## src/rtl/apb_slave_regfile.sv

```systemverilog
// APB slave register file: register 0 is a read-only ID, the rest are 32-bit R/W.
// Fixed, parameterised wait states, with error response on misaligned, out-of-range or ID writes.
module apb_slave_regfile #(
   parameter int          NUM_REGS    = 16,
   parameter int          WAIT_STATES = 1,
   parameter logic [31:0] ID_VALUE    = 32'hA5B0_0001
) (
   input  logic        PCLK,
   input  logic        PRESET,
   input  logic [31:0] PADDR,
   input  logic        PSELx,
   input  logic        PENABLE,
   input  logic        PWRITE,
   input  logic [31:0] PWDATA,
   output logic        PREADY,
   output logic [31:0] PRDATA,
   output logic        PSLVERR,
   output logic        state_dbg
);

   localparam int IDX_W = $clog2(NUM_REGS);

   typedef enum logic {
      IDLE   = 1'b0,
      ACCESS = 1'b1
   } state_t;

   state_t             state;
   state_t             state_nxt;
   logic [3:0]         cnt;
   logic [31:0]        addr_q;
   logic [31:0]        wdata_q;
   logic               write_q;
   logic [31:0]        regs [NUM_REGS];

   logic               latch_en;
   logic               cnt_dec;
   logic               commit;
   logic               err;
   logic [IDX_W-1:0]   idx;
   logic [31:0]        rdata;

   // Handshake: the requester presents a setup cycle (PSELx=1, PENABLE=0), then
   // holds PSELx=PENABLE=1; the transfer completes on the edge where PREADY=1.
   // Request fields are captured at setup and ignored for the rest of the transfer.
   always_ff @(posedge PCLK) begin
      if (PRESET) state <= IDLE;
      else        state <= state_nxt;
   end

   always_comb begin
      state_nxt = state;
      latch_en  = 1'b0;
      cnt_dec   = 1'b0;
      commit    = 1'b0;
      case (state)
         IDLE: begin
            if (PSELx && !PENABLE) begin
               latch_en  = 1'b1;
               state_nxt = ACCESS;
            end
         end
         ACCESS: begin
            if (PSELx && PENABLE) begin
               if (cnt != 4'd0) begin
                  cnt_dec = 1'b1;
               end else begin
                  state_nxt = IDLE;
                  commit    = write_q && !err;
               end
            end else if (PSELx) begin
               // A fresh setup phase in place of an access cycle restarts the transfer.
               latch_en  = 1'b1;
               state_nxt = ACCESS;
            end else begin
               state_nxt = IDLE;
            end
         end
         default: state_nxt = IDLE;
      endcase
   end

   assign idx   = addr_q[IDX_W+1:2];
   assign err   = (addr_q[1:0] != 2'b00) || (addr_q >= 32'(4 * NUM_REGS)) ||
                  (write_q && (idx == '0));
   assign rdata = (idx == '0) ? ID_VALUE : regs[idx];

   always_ff @(posedge PCLK) begin
      if (PRESET) begin
         cnt     <= 4'd0;
         addr_q  <= 32'h0;
         wdata_q <= 32'h0;
         write_q <= 1'b0;
         for (int i = 0; i < NUM_REGS; i++) regs[i] <= 32'h0;
      end else begin
         if (latch_en) begin
            cnt     <= 4'(WAIT_STATES);
            addr_q  <= PADDR;
            wdata_q <= PWDATA;
            write_q <= PWRITE;
         end else if (cnt_dec) begin
            cnt <= cnt - 4'd1;
         end
         if (commit) regs[idx] <= wdata_q;
      end
   end

   assign PREADY    = (state == ACCESS) && (cnt == 4'd0);
   assign PSLVERR   = PREADY && err;
   assign PRDATA    = (PREADY && !write_q && !err) ? rdata : 32'h0;
   assign state_dbg = (state == ACCESS);

endmodule

```

## config.mk

```make
export PLATFORM = ihp-sg13g2
export DESIGN_NAME = apb_slave_regfile
export DESIGN_NICKNAME = d
export VERILOG_FILES = /design/src/rtl/apb_slave_regfile.sv
export SDC_FILE = /design/constraint.sdc
export NUM_CORES = 1
export LEC_CHECK = 0
export ABC_AREA = 1
export BUFFER_PORTS_ARGS = -buffer_cell sg13g2_buf_2
export CAP_MARGIN = 5
export CORE_MARGIN = 18
export CORE_UTILIZATION = 55
export DETAILED_ROUTE_END_ITERATION = 7
export PLACE_DENSITY_LB_ADDON = 0.2
export SLEW_MARGIN = 10
export SYNTH_ARGS = -nofsm -noshare
export SYNTH_HDL_FRONTEND = slang
export SYNTH_SLANG_ARGS = --single-unit
```

## constraint.sdc

```tcl
create_clock -name PCLK -period 2 [get_ports PCLK]
set_clock_uncertainty 0.2 [all_clocks]
set_input_delay 0.1 -clock PCLK [delete_from_list [all_inputs] [get_ports PCLK]]
set_output_delay 0.1 -clock PCLK [all_outputs]
set_load 0.05 [all_outputs]
```

# After elaboration in Yosys (flattened, before gate mapping)

Memory sizes are Yosys's and may differ from the RTL's. A register that Yosys moved wholly into a read port is not among the register bits.
Index checks and enable logic that the tools add are counted.

Add/subtract/negate cells: 1
$lt $le $gt $ge: 1
Muxes and demuxes: 26
Bitwise operators: 1
Reduce and logical (&&, ||, !) cells: 20

Operators with widths:

| kind                                                  | count |
|---|---|
| 2-to-1 mux 32 bit                                     | 3 |
| >= comparator 32 x 7 -> 1 bit (second input constant) | 1 |
| OR reduction 32 bit                                   | 1 |
| 2-to-1 mux 1 bit                                      | 18 |
| 2-to-1 mux 4 bit                                      | 3 |
| logical AND 1 bit                                     | 8 |
| zero test 4 bit                                       | 2 |
| case mux 1 bit (2 select lines)                       | 2 |
| nonzero test 2 bit                                    | 2 |
| nonzero test 4 bit                                    | 1 |
| subtractor 4 x 1 -> 4 bit (second input constant)     | 1 |
| zero test 1 bit                                       | 3 |
| logical OR 1 bit                                      | 2 |
| OR reduction 2 bit                                    | 1 |
| NOT 1 bit                                             | 1 |

Register bits after elaboration: 70
RAM bits: 512
Input bits: 69
Output and inout port bits: 35
Logic and storage cells: 56
Memories kept: 1

Memories:

| memory | depth | bits a word | read ports | clocked after Yosys merged registers in | write ports | line | text |
|---|---|---|---|---|---|---|---|
| regs   | 16    | 32          | 1          | 1                                       | 16          | 34   | `logic [31:0] regs [NUM_REGS];` |

# Longest topological paths before layout

Gate-level depths: netlist of the first run.

Depth in word-level cells: 13
Gate-level depth with buffers: 13
Depth with buffers taken out: 9

# Worst setup path after synthesis of the first run

Ideal clock, no wire load.

Kind: reg-to-output
Start point: register cnt[0]
End point: output port PRDATA[10]
Arrival: 1514 ps
Data required time: 1700 ps
Slack: 186 ps
Stages on the path, launching flop included: 13
Path buffers: 3
Cell sequence: dfrbpq_1 > inv_8 > nand3_1 > nor2_2 > inv_1 > nor2_2 > inv_1 > nor3_2 > buf_8 > nand2_2 > buf_4 > buf_8 > a21oi_1

Word-level cells in the longest chain between the ends: 5

RTL lines:

| item                           | line | text |
|---|---|---|
| from (decl)                    | 30   | `logic [3:0] cnt;` |
| from (signal assigned)         | 97   | `cnt <= 4'(WAIT_STATES);` |
| from (signal assigned)         | 102  | `cnt <= cnt - 4'd1;` |
| zero test 4 bit                | 108  | `assign PREADY = (state == ACCESS) && (cnt == 4'd0);` |
| logical AND 1 bit              | 108  |  |
| net PREADY                     | 15   | `output logic PREADY,` |
| logical AND 1 bit (2 in a row) | 110  | `assign PRDATA = (PREADY && !write_q && !err) ? rdata : 32'h0;` |
| 2-to-1 mux 32 bit              | 110  |  |
| to (decl)                      | 16   | `output logic [31:0] PRDATA,` |

The timed path passes the listed nets, and every way through them passes these cells.

# Worst setup path in the final report of the first run

Start point: register cnt[0]
End point: output port PRDATA[2]

Word-level cells in the longest chain between the ends: 5

RTL lines:

| item                           | line |
|---|---|
| zero test 4 bit                | 108 |
| logical AND 1 bit              | 108 |
| logical AND 1 bit (2 in a row) | 110 |
| 2-to-1 mux 32 bit              | 110 |

Every way passes these cells.

==> results of run 1 <==
[registers in the layout, indices dropped and copies added (netlist names), named ones only]
| name | cells |
|---|---|
| wdata_q | 32 |
| regs | 480 |
| cnt | 4 |
| state_dbg | 1 |
| write_q | 1 |
| addr_q | 32 |
[cell type report]
cell class                      instances  area share, %
Clock buffer                           98           6.49
Inverter                              173           1.98
Multi-Input combinational cell       2317           31.9
Sequential cell                       554           39.7
Tie cell                              554           5.87
Timing Repair Buffer                  763           14.1
[cell families (layout without fill, tap and decap cells)]
kind of cell	after synthesis	count (layout)	share of synthesized area, %
compound gates	479	479	8.23
buf+inv	508	1034	13.4
simple gates	1836	1836	29.9
mux	2	2	0.0647
other cells	1	554	0.0129
flops	554	554	48.4
[power by group through the flow]
stage               logic (uW)  clock network (uW)  registers [uW]
finish                    1500               10700           15200
detailed placement        1210                   0           15300
floorplan                  879                   0           15300
global placement          1210                   0           15300
global route              1630               11000           15200
CTS                       1350               10600           15200
[cells in the final DEF (no fill, tap or decap), types with 5 or more instances in the layout]
| cell type | instances |
|---|---|
| inv_2 | 5 |
| nand2_1 | 469 |
| buf_1 | 312 |
| inv_16 | 11 |
| buf_2 | 171 |
| tiehi | 554 |
| nand3_1 | 574 |
| buf_16 | 119 |
| a221oi_1 | 16 |
| inv_4 | 7 |
| nor3_2 | 9 |
| nand4_1 | 6 |
| nand2b_1 | 37 |
| dlygate4sd3_1 | 73 |
| a21o_1 | 10 |
| nor2_2 | 35 |
| nor2b_1 | 9 |
| nand2_2 | 620 |
| dfrbpq_1 | 543 |
| a21oi_1 | 210 |
| nor3_1 | 10 |
| a21oi_2 | 16 |
| buf_8 | 113 |
| dfrbpq_2 | 11 |
| nor2b_2 | 13 |
| inv_1 | 146 |
| buf_4 | 73 |
| nor2_1 | 45 |
| o21ai_1 | 146 |
| a22oi_1 | 81 |
[repair_timing]
action                                 4_1_cts  5_1_grt
setup endpoints to repair                   40      482
pin swaps                                   30       56
hold buffers                                73        0
endpoints found under the hold margin       74        0
setup buffers                               20       38
gates resized for setup                    174      236
[per-stage QoR]
stage,setup WS [ns],instances,hold slack [ns]
global route,-0.148,4459,0.0345
detailed placement,-0.0587,4234,0.0642
floorplan,0.186,3933,-0.00102
CTS,-0.0697,4425,0.0382
global placement,-0.0504,4232,0.0636
finish,-0.00518,4459,0.0894
[metal layers]
metal   GRT usage [%]  vias to the layer above
Metal4          0.141                       10
Metal5              0                        -
Metal2           30.4                    11895
Metal3           22.9                      733
Metal1              -                    13107
[worst register-to-register path, stage delays in order, from the launching register on]
cell and delay [ns]:
dfrbpq_1 0.17, nor2_1 0.08, nand2_2 0.06, nor2_2 0.07, nand3_1 0.09, buf_1 0.09
buf_1 0.07, buf_1 0.07, nor3_2 0.09, buf_8 0.11, buf_8 0.08, nand3_1 0.11
buf_2 0.13, buf_16 0.09, inv_16 0.05, buf_4 0.14, nand2_2 0.06, nand2_2 0.04
[how the worst max path moves through the flow]
stage	slack [ns]	endpoint	depth (start not counted)	start
finish	-0.005	PRDATA[2]	14	cnt[0]$_SDFFE_PP0P_
global route	-0.15	PRDATA[2]	12	addr_q[25]$_SDFFE_PP0P_
global placement	-0.05	PRDATA[2]	11	addr_q[7]$_SDFFE_PP0P_
CTS	-0.07	PRDATA[2]	13	addr_q[8]$_SDFFE_PP0P_
detailed placement	-0.06	PRDATA[2]	11	addr_q[31]$_SDFFE_PP0P_
floorplan	0.19	PRDATA[10]	12	cnt[0]$_SDFFE_PP0P_
==> flow_summary.ini, run 1 <==
[critical_path]
r2r_start = addr_q[9]$_SDFFE_PP0P_
rr_worst_depth = 17
slowest_stage = dfrbpq_2
crit_path_cell_trace = inv_8, nand3_1, nor2_2, inv_2, nor2_2, inv_2, nor3_2, buf_8, nand2_2, buf_8, buf_16, buf_8, nor2_2, buf_8
crit_path_max_fanout = 8
start_kind = flip-flop
end_kind = primary output
critPathRequiredTime_ns = 1.70
regToRegSetupSlack_ns = 0.08
critical-path-max-stage-delay_ns = 0.21
cp.arrival_ns = 1.71
critical_path.top_delay_family = buffers and inverters
r2r_end = regs[3][3]$_SDFFCE_PN0P_
crit_type = reg2out
cp_common_cell = buf_8
critPathBufInv = 8

[logic_synthesis]
synth_ff_type = dfrbpq_1
seq_area_frac_synth_pct = 48.4
yosysTopAreaCell = dfrbpq_1
synth_cell_types = 33
yosysMostFrequentCell = nand2_2
synth_top_cell_area_share_pct = 48.4
syn-cell-area_sq_um = 56100
syn_inst = 3380
avgSynthCellArea_sq_um = 16.6
synth_common_cells = 602 x nand2_2, 574 x nand3_1, 554 x dfrbpq_1
ys_warn_count = 1
netlist_top_cells_area = dfrbpq_1 48%, nand2_2 12%, nand3_1 9.3%
ys_seq_elements = 554

[timing]
layout_min_cycle_time_ns = 2.01
hold_viol_final = 0
slew_headroom_pct = 83.9
fin_setup_tns_ns = -0.00518
fanout_violations = 1
finalWorstSetupSlack_ns = -0.00518
drv_slew = 0
max_freq_ghz = 0.499
worst_pin_slew_ns = 0.404
rsz0062_at_grt = yes
setup_viol = 1
period_share_pct = 100

[power]
ir_drop_v = 0.0254
switchingPower_uw = 4580
leakagePower_uw = 2.58
seqPwrFrac_pct = 55.6
clkPwrFrac_pct = 38.9
power_density_nw_per_um2 = 400
power.total_uw = 27400
pwr-share-comb_pct = 5.5
p_sw_share_pct = 16.7
p_int_uw = 22800

[global_routing]
grt_usage_pct = 13.2
grt_pass1_vias = 26030
grt_overflow_total = 0
antenna_found_initial = 0
grt_pass1_wl_microns = 193000
grt_max_degree = 17

[die]
start_util_pct = 55.4
core-area_sq_um = 101000
floorplan.tapcells = 0
die-area_sq_um = 126000
die_width_microns = 355
die_h_microns = 355
num_rows = 84
io_pins = 104

[clocking]
numCtsBuffers = 87
cts-root-buf = buf_16
cts_buffer_depth = 3
cts.clk_slew.worst_paths_ns = 0.02
clkLatencyLatePin_ns = 0.34
htree_num_levels = 4
cts_tree = done
clkSinkCount = 554

[drt]
vias_per_cell = 5.77
ant_nets = 0
via_count = 25745
wl_metal3_microns = 61500
drc = 0
dr.first_iter.drc_count = 1588
maxUsedRoutingLayer = Metal5
wl_per_cell_microns = 29.1
drt_wl_total_microns = 130000
drt-metal2-wl_microns = 63000
wl_metal4_microns = 5310
drtPass1Iterations = 4

[finish]
drive_gt1_share_pct = 27.2
multi_input_area_sq_um = 21800
nNetsFinal = 4519
diodes = 0
finalInstanceArea_sq_um = 68500
seqCellArea_sq_um = 27200
area_growth_pct = 22.1
fin_util_pct = 67.7
final.fill_count = 4808

[hold_path]
min_from = regs[13][26]$_SDFFCE_PN0P_
whs_path_depth = 2
holdPathEnd = regs[13][26]$_SDFFCE_PN0P_
holdCritPathClass = reg2reg

[place]
post-dp-hpwl_microns = 95500
placed_area_sq_um = 59800
portBuffers = 103
gp_congestion = 0.498

[outcome]
violations = fanout limit, setup timing
status = finished, violations left

[flow_run]
maxCapViolations = 0
No activity file was read; power rests on OpenSTA's default activity.
==> run 2, diff against run 1 <==
ABC_AREA = unset   (was 1)
==> run 2 against run 1 <==
  * The flow still finishes with violations (fanout limit, setup timing)
  * Non-clock buffer count shrank 59
  * Sequential share of layout area grew 1.9 points
  * Highest routed layer unchanged
  * First-iteration DRC count shrank 2.7%
  * Fmax is essentially flat
  * Critical path depth shrank 5
  * Sequential power is essentially flat
==> flow_summary.ini, run 2 <==
[logic_synthesis]
ys_warn_count = 1
yosysTopAreaCell = dfrbpq_1
synth_ff_type = dfrbpq_1
netlist_top_cells_area = dfrbpq_1 52%, nand2_1 15%, o21ai_1 8.5%
synth_top_cell_area_share_pct = 51.9
ys_seq_elements = 554
synth_common_cells = 1,111 x nand2_1, 554 x dfrbpq_1, 488 x o21ai_1
seq_area_frac_synth_pct = 51.9
syn-cell-area_sq_um = 52300
synth_cell_types = 28
syn_inst = 2935
avgSynthCellArea_sq_um = 17.8
yosysMostFrequentCell = nand2_1

[finish]
final_cell_mix = 1,110 x nand2_1, 554 x tiehi, 543 x dfrbpq_1
reg.largest.list = regs x480, addr_q x32, wdata_q x32
drive_gt1_share_pct = 13.9
final.fill_count = 4223
area_growth_pct = 25.0
fin_util_pct = 69.4
top_register = regs
diodes = 0
finalInstanceArea_sq_um = 65300
nNetsFinal = 4015
largest_reg_flops = 480
mostFrequentLayoutCell = nand2_1

[drt]
wl_metal3_microns = 54200
vias_per_cell = 6.14
wl_per_cell_microns = 30.9
dr.first_iter.drc_count = 1545
drt-metal2-wl_microns = 62100
via_count = 24298
ant_nets = 0
wl_metal4_microns = 5790
drtPass1Iterations = 5
drt_wl_total_microns = 122000
drc = 0

[power]
switchingPower_uw = 4190
p_sw_share_pct = 15.5
power_density_nw_per_um2 = 412
seqPwrFrac_pct = 56.2
clkPwrFrac_pct = 39.3
p_int_uw = 22700
ir_drop_v = 0.0102
pwr-share-comb_pct = 4.5
leakagePower_uw = 2.28

[clocking]
cts-root-buf = buf_16
clkSinkCount = 554
cts_tree = done
numCtsBuffers = 87
clkLatencyLatePin_ns = 0.34
cts_buffer_depth = 3
htree_num_levels = 4
cts.clk_slew.worst_paths_ns = 0.02

[critical_path]
crit_type = reg2out
critPathBufInv = 4
regToRegSetupSlack_ns = 0.04
cp_common_cell = buf_8
critical_path.top_delay_family = simple AND/OR/NAND/NOR gates
slowest_stage = or4_1
crit_path_max_fanout = 7
end_kind = primary output
cp.arrival_ns = 1.70
critPathRequiredTime_ns = 1.70
critical-path-max-stage-delay_ns = 0.20
crit_path_cell_trace = nor4_2, nand3_1, buf_4, or4_1, or2_2, buf_8, buf_8, nor2_2, buf_8
start_kind = flip-flop

[timing]
slew_headroom_pct = 87.7
rsz0062_at_grt = yes
max_freq_ghz = 0.499
hold_viol_final = 0
drv_slew = 0
finalWorstSetupSlack_ns = -0.00344
layout_min_cycle_time_ns = 2.00
worst_pin_slew_ns = 0.309
period_share_pct = 100
setup_viol = 1
fanout_violations = 1

[global_routing]
grt_overflow_total = 0
grt_pass1_wl_microns = 181000
grt_pass1_vias = 24119
antenna_found_initial = 0
grt_usage_pct = 13.1
grt_max_degree = 17

[die]
num_rows = 81
floorplan.tapcells = 0
core-area_sq_um = 94200
die-area_sq_um = 119000
die_width_microns = 344
io_pins = 104
start_util_pct = 55.5
die_h_microns = 344

[outcome]
violations = fanout limit, setup timing
status = finished, violations left

[place]
gp_congestion = 0.520
placed_area_sq_um = 57200
portBuffers = 103
post-dp-hpwl_microns = 89000

[hold_path]
holdCritPathClass = reg2reg

[flow_run]
maxCapViolations = 0
[run 2: cell count changes in the layout (fill, tap and decap cells not counted), moves of 125 or more]
cell,delta
a21oi_1,-136
nand3_1,-573
inv_1,-125
nand2_1,+641
nand2_2,-619
o21ai_1,+342
[run 2: final cells by class]
type | instances | area, sq um | share of cell area [%]
tie | 554 | 4020 | 6.15
sequential | 554 | 27200 | 41.6
timing repair buffer | 704 | 8900 | 13.6
multi-input combinational | 2024 | 20700 | 31.7
inverter | 21 | 114 | 0.175
clock buffer | 98 | 4450 | 6.80
[run 2: path summary, 6_finish.rpt]
kind | startpoint | end | depth (start not counted)
worst min register to register | regs[5][3]$_SDFFCE_PN0P_ | regs[5][3]$_SDFFCE_PN0P_ | 2
worst max-delay path | addr_q[20]$_SDFFE_PP0P_ | PRDATA[13] | 9
worst min-delay path | regs[5][3]$_SDFFCE_PN0P_ | regs[5][3]$_SDFFCE_PN0P_ | 2
worst max register to register | cnt[2]$_SDFFE_PP0P_ | regs[3][2]$_SDFFCE_PN0P_ | 10
[run 2: logic make-up after synthesis]
| family | count (synthesis) | share of synthesized area [%] |
|---|---|---|
| AOI/OAI and AO/OA | 596 | 10.5 |
| DFF | 554 | 51.9 |
| other | 1 | 0.0139 |
| and+or+nand+nor | 1265 | 18.5 |
| muxes | 160 | 9.76 |
| buffers and inverters | 356 | 9.18 |
| xor gates and xnor gates | 3 | 0.0833 |
[run 2: what timing repair did]
action | in CTS | in global routing
setup buffers | 19 | 48
endpoints found under the hold margin | 74 | 0
setup endpoints to repair | 415 | 455
hold buffers | 85 | 0
gates resized for setup | 141 | 130
pin swaps | 14 | 36
[run 2: worst register-to-register path, delay by kind of cell (launching register included)]
family / cells / stage delay, ns
AOI/OAI and AO/OA: 1 / 0.06
and+or+nand+nor: 4 / 0.68
buffers and inverters: 5 / 0.69
DFF: 1 / 0.20
[run 2: stage by stage]
| step | worst slack, ns | total power, uW | instances | hold slack (ns) | setup TNS [ns] |
|---|---|---|---|---|---|
| global route | -0.177 | 27500 | 3955 | 0.0460 | -6.73 |
| CTS | -0.0682 | 26900 | 3909 | 0.0512 | -1.01 |
| floorplan | 0.253 | 15900 | 3488 | -0.0290 | 0 |
| global placement | -0.113 | 16200 | 3706 | 0.0602 | -5.97 |
| detailed placement | -0.161 | 16200 | 3707 | 0.0648 | -16.62 |
| finish | -0.00344 | 26900 | 3955 | 0.0913 | -0.00344 |
[run 2: power groups by stage]
stage                     Combinational, uW  Clock (uW)  Sequential (uW)
after floorplan                         709           0            15200
after global placement                  975           0            15300
after detailed placement                989           0            15300
after CTS                              1130       10600            15100
after global routing                   1290       11000            15100
final                                  1210       10600            15100
[run 2: layer usage]
layer / vias up / track usage (%) / part of all wire (%)
Metal3: 872 / 21.4 / 44
Metal4: 6 / 0.400 / 4.7
Metal1: 11842 / - / -
Metal2: 11578 / 31.8 / 51
Metal5: - / 0 / 0.041
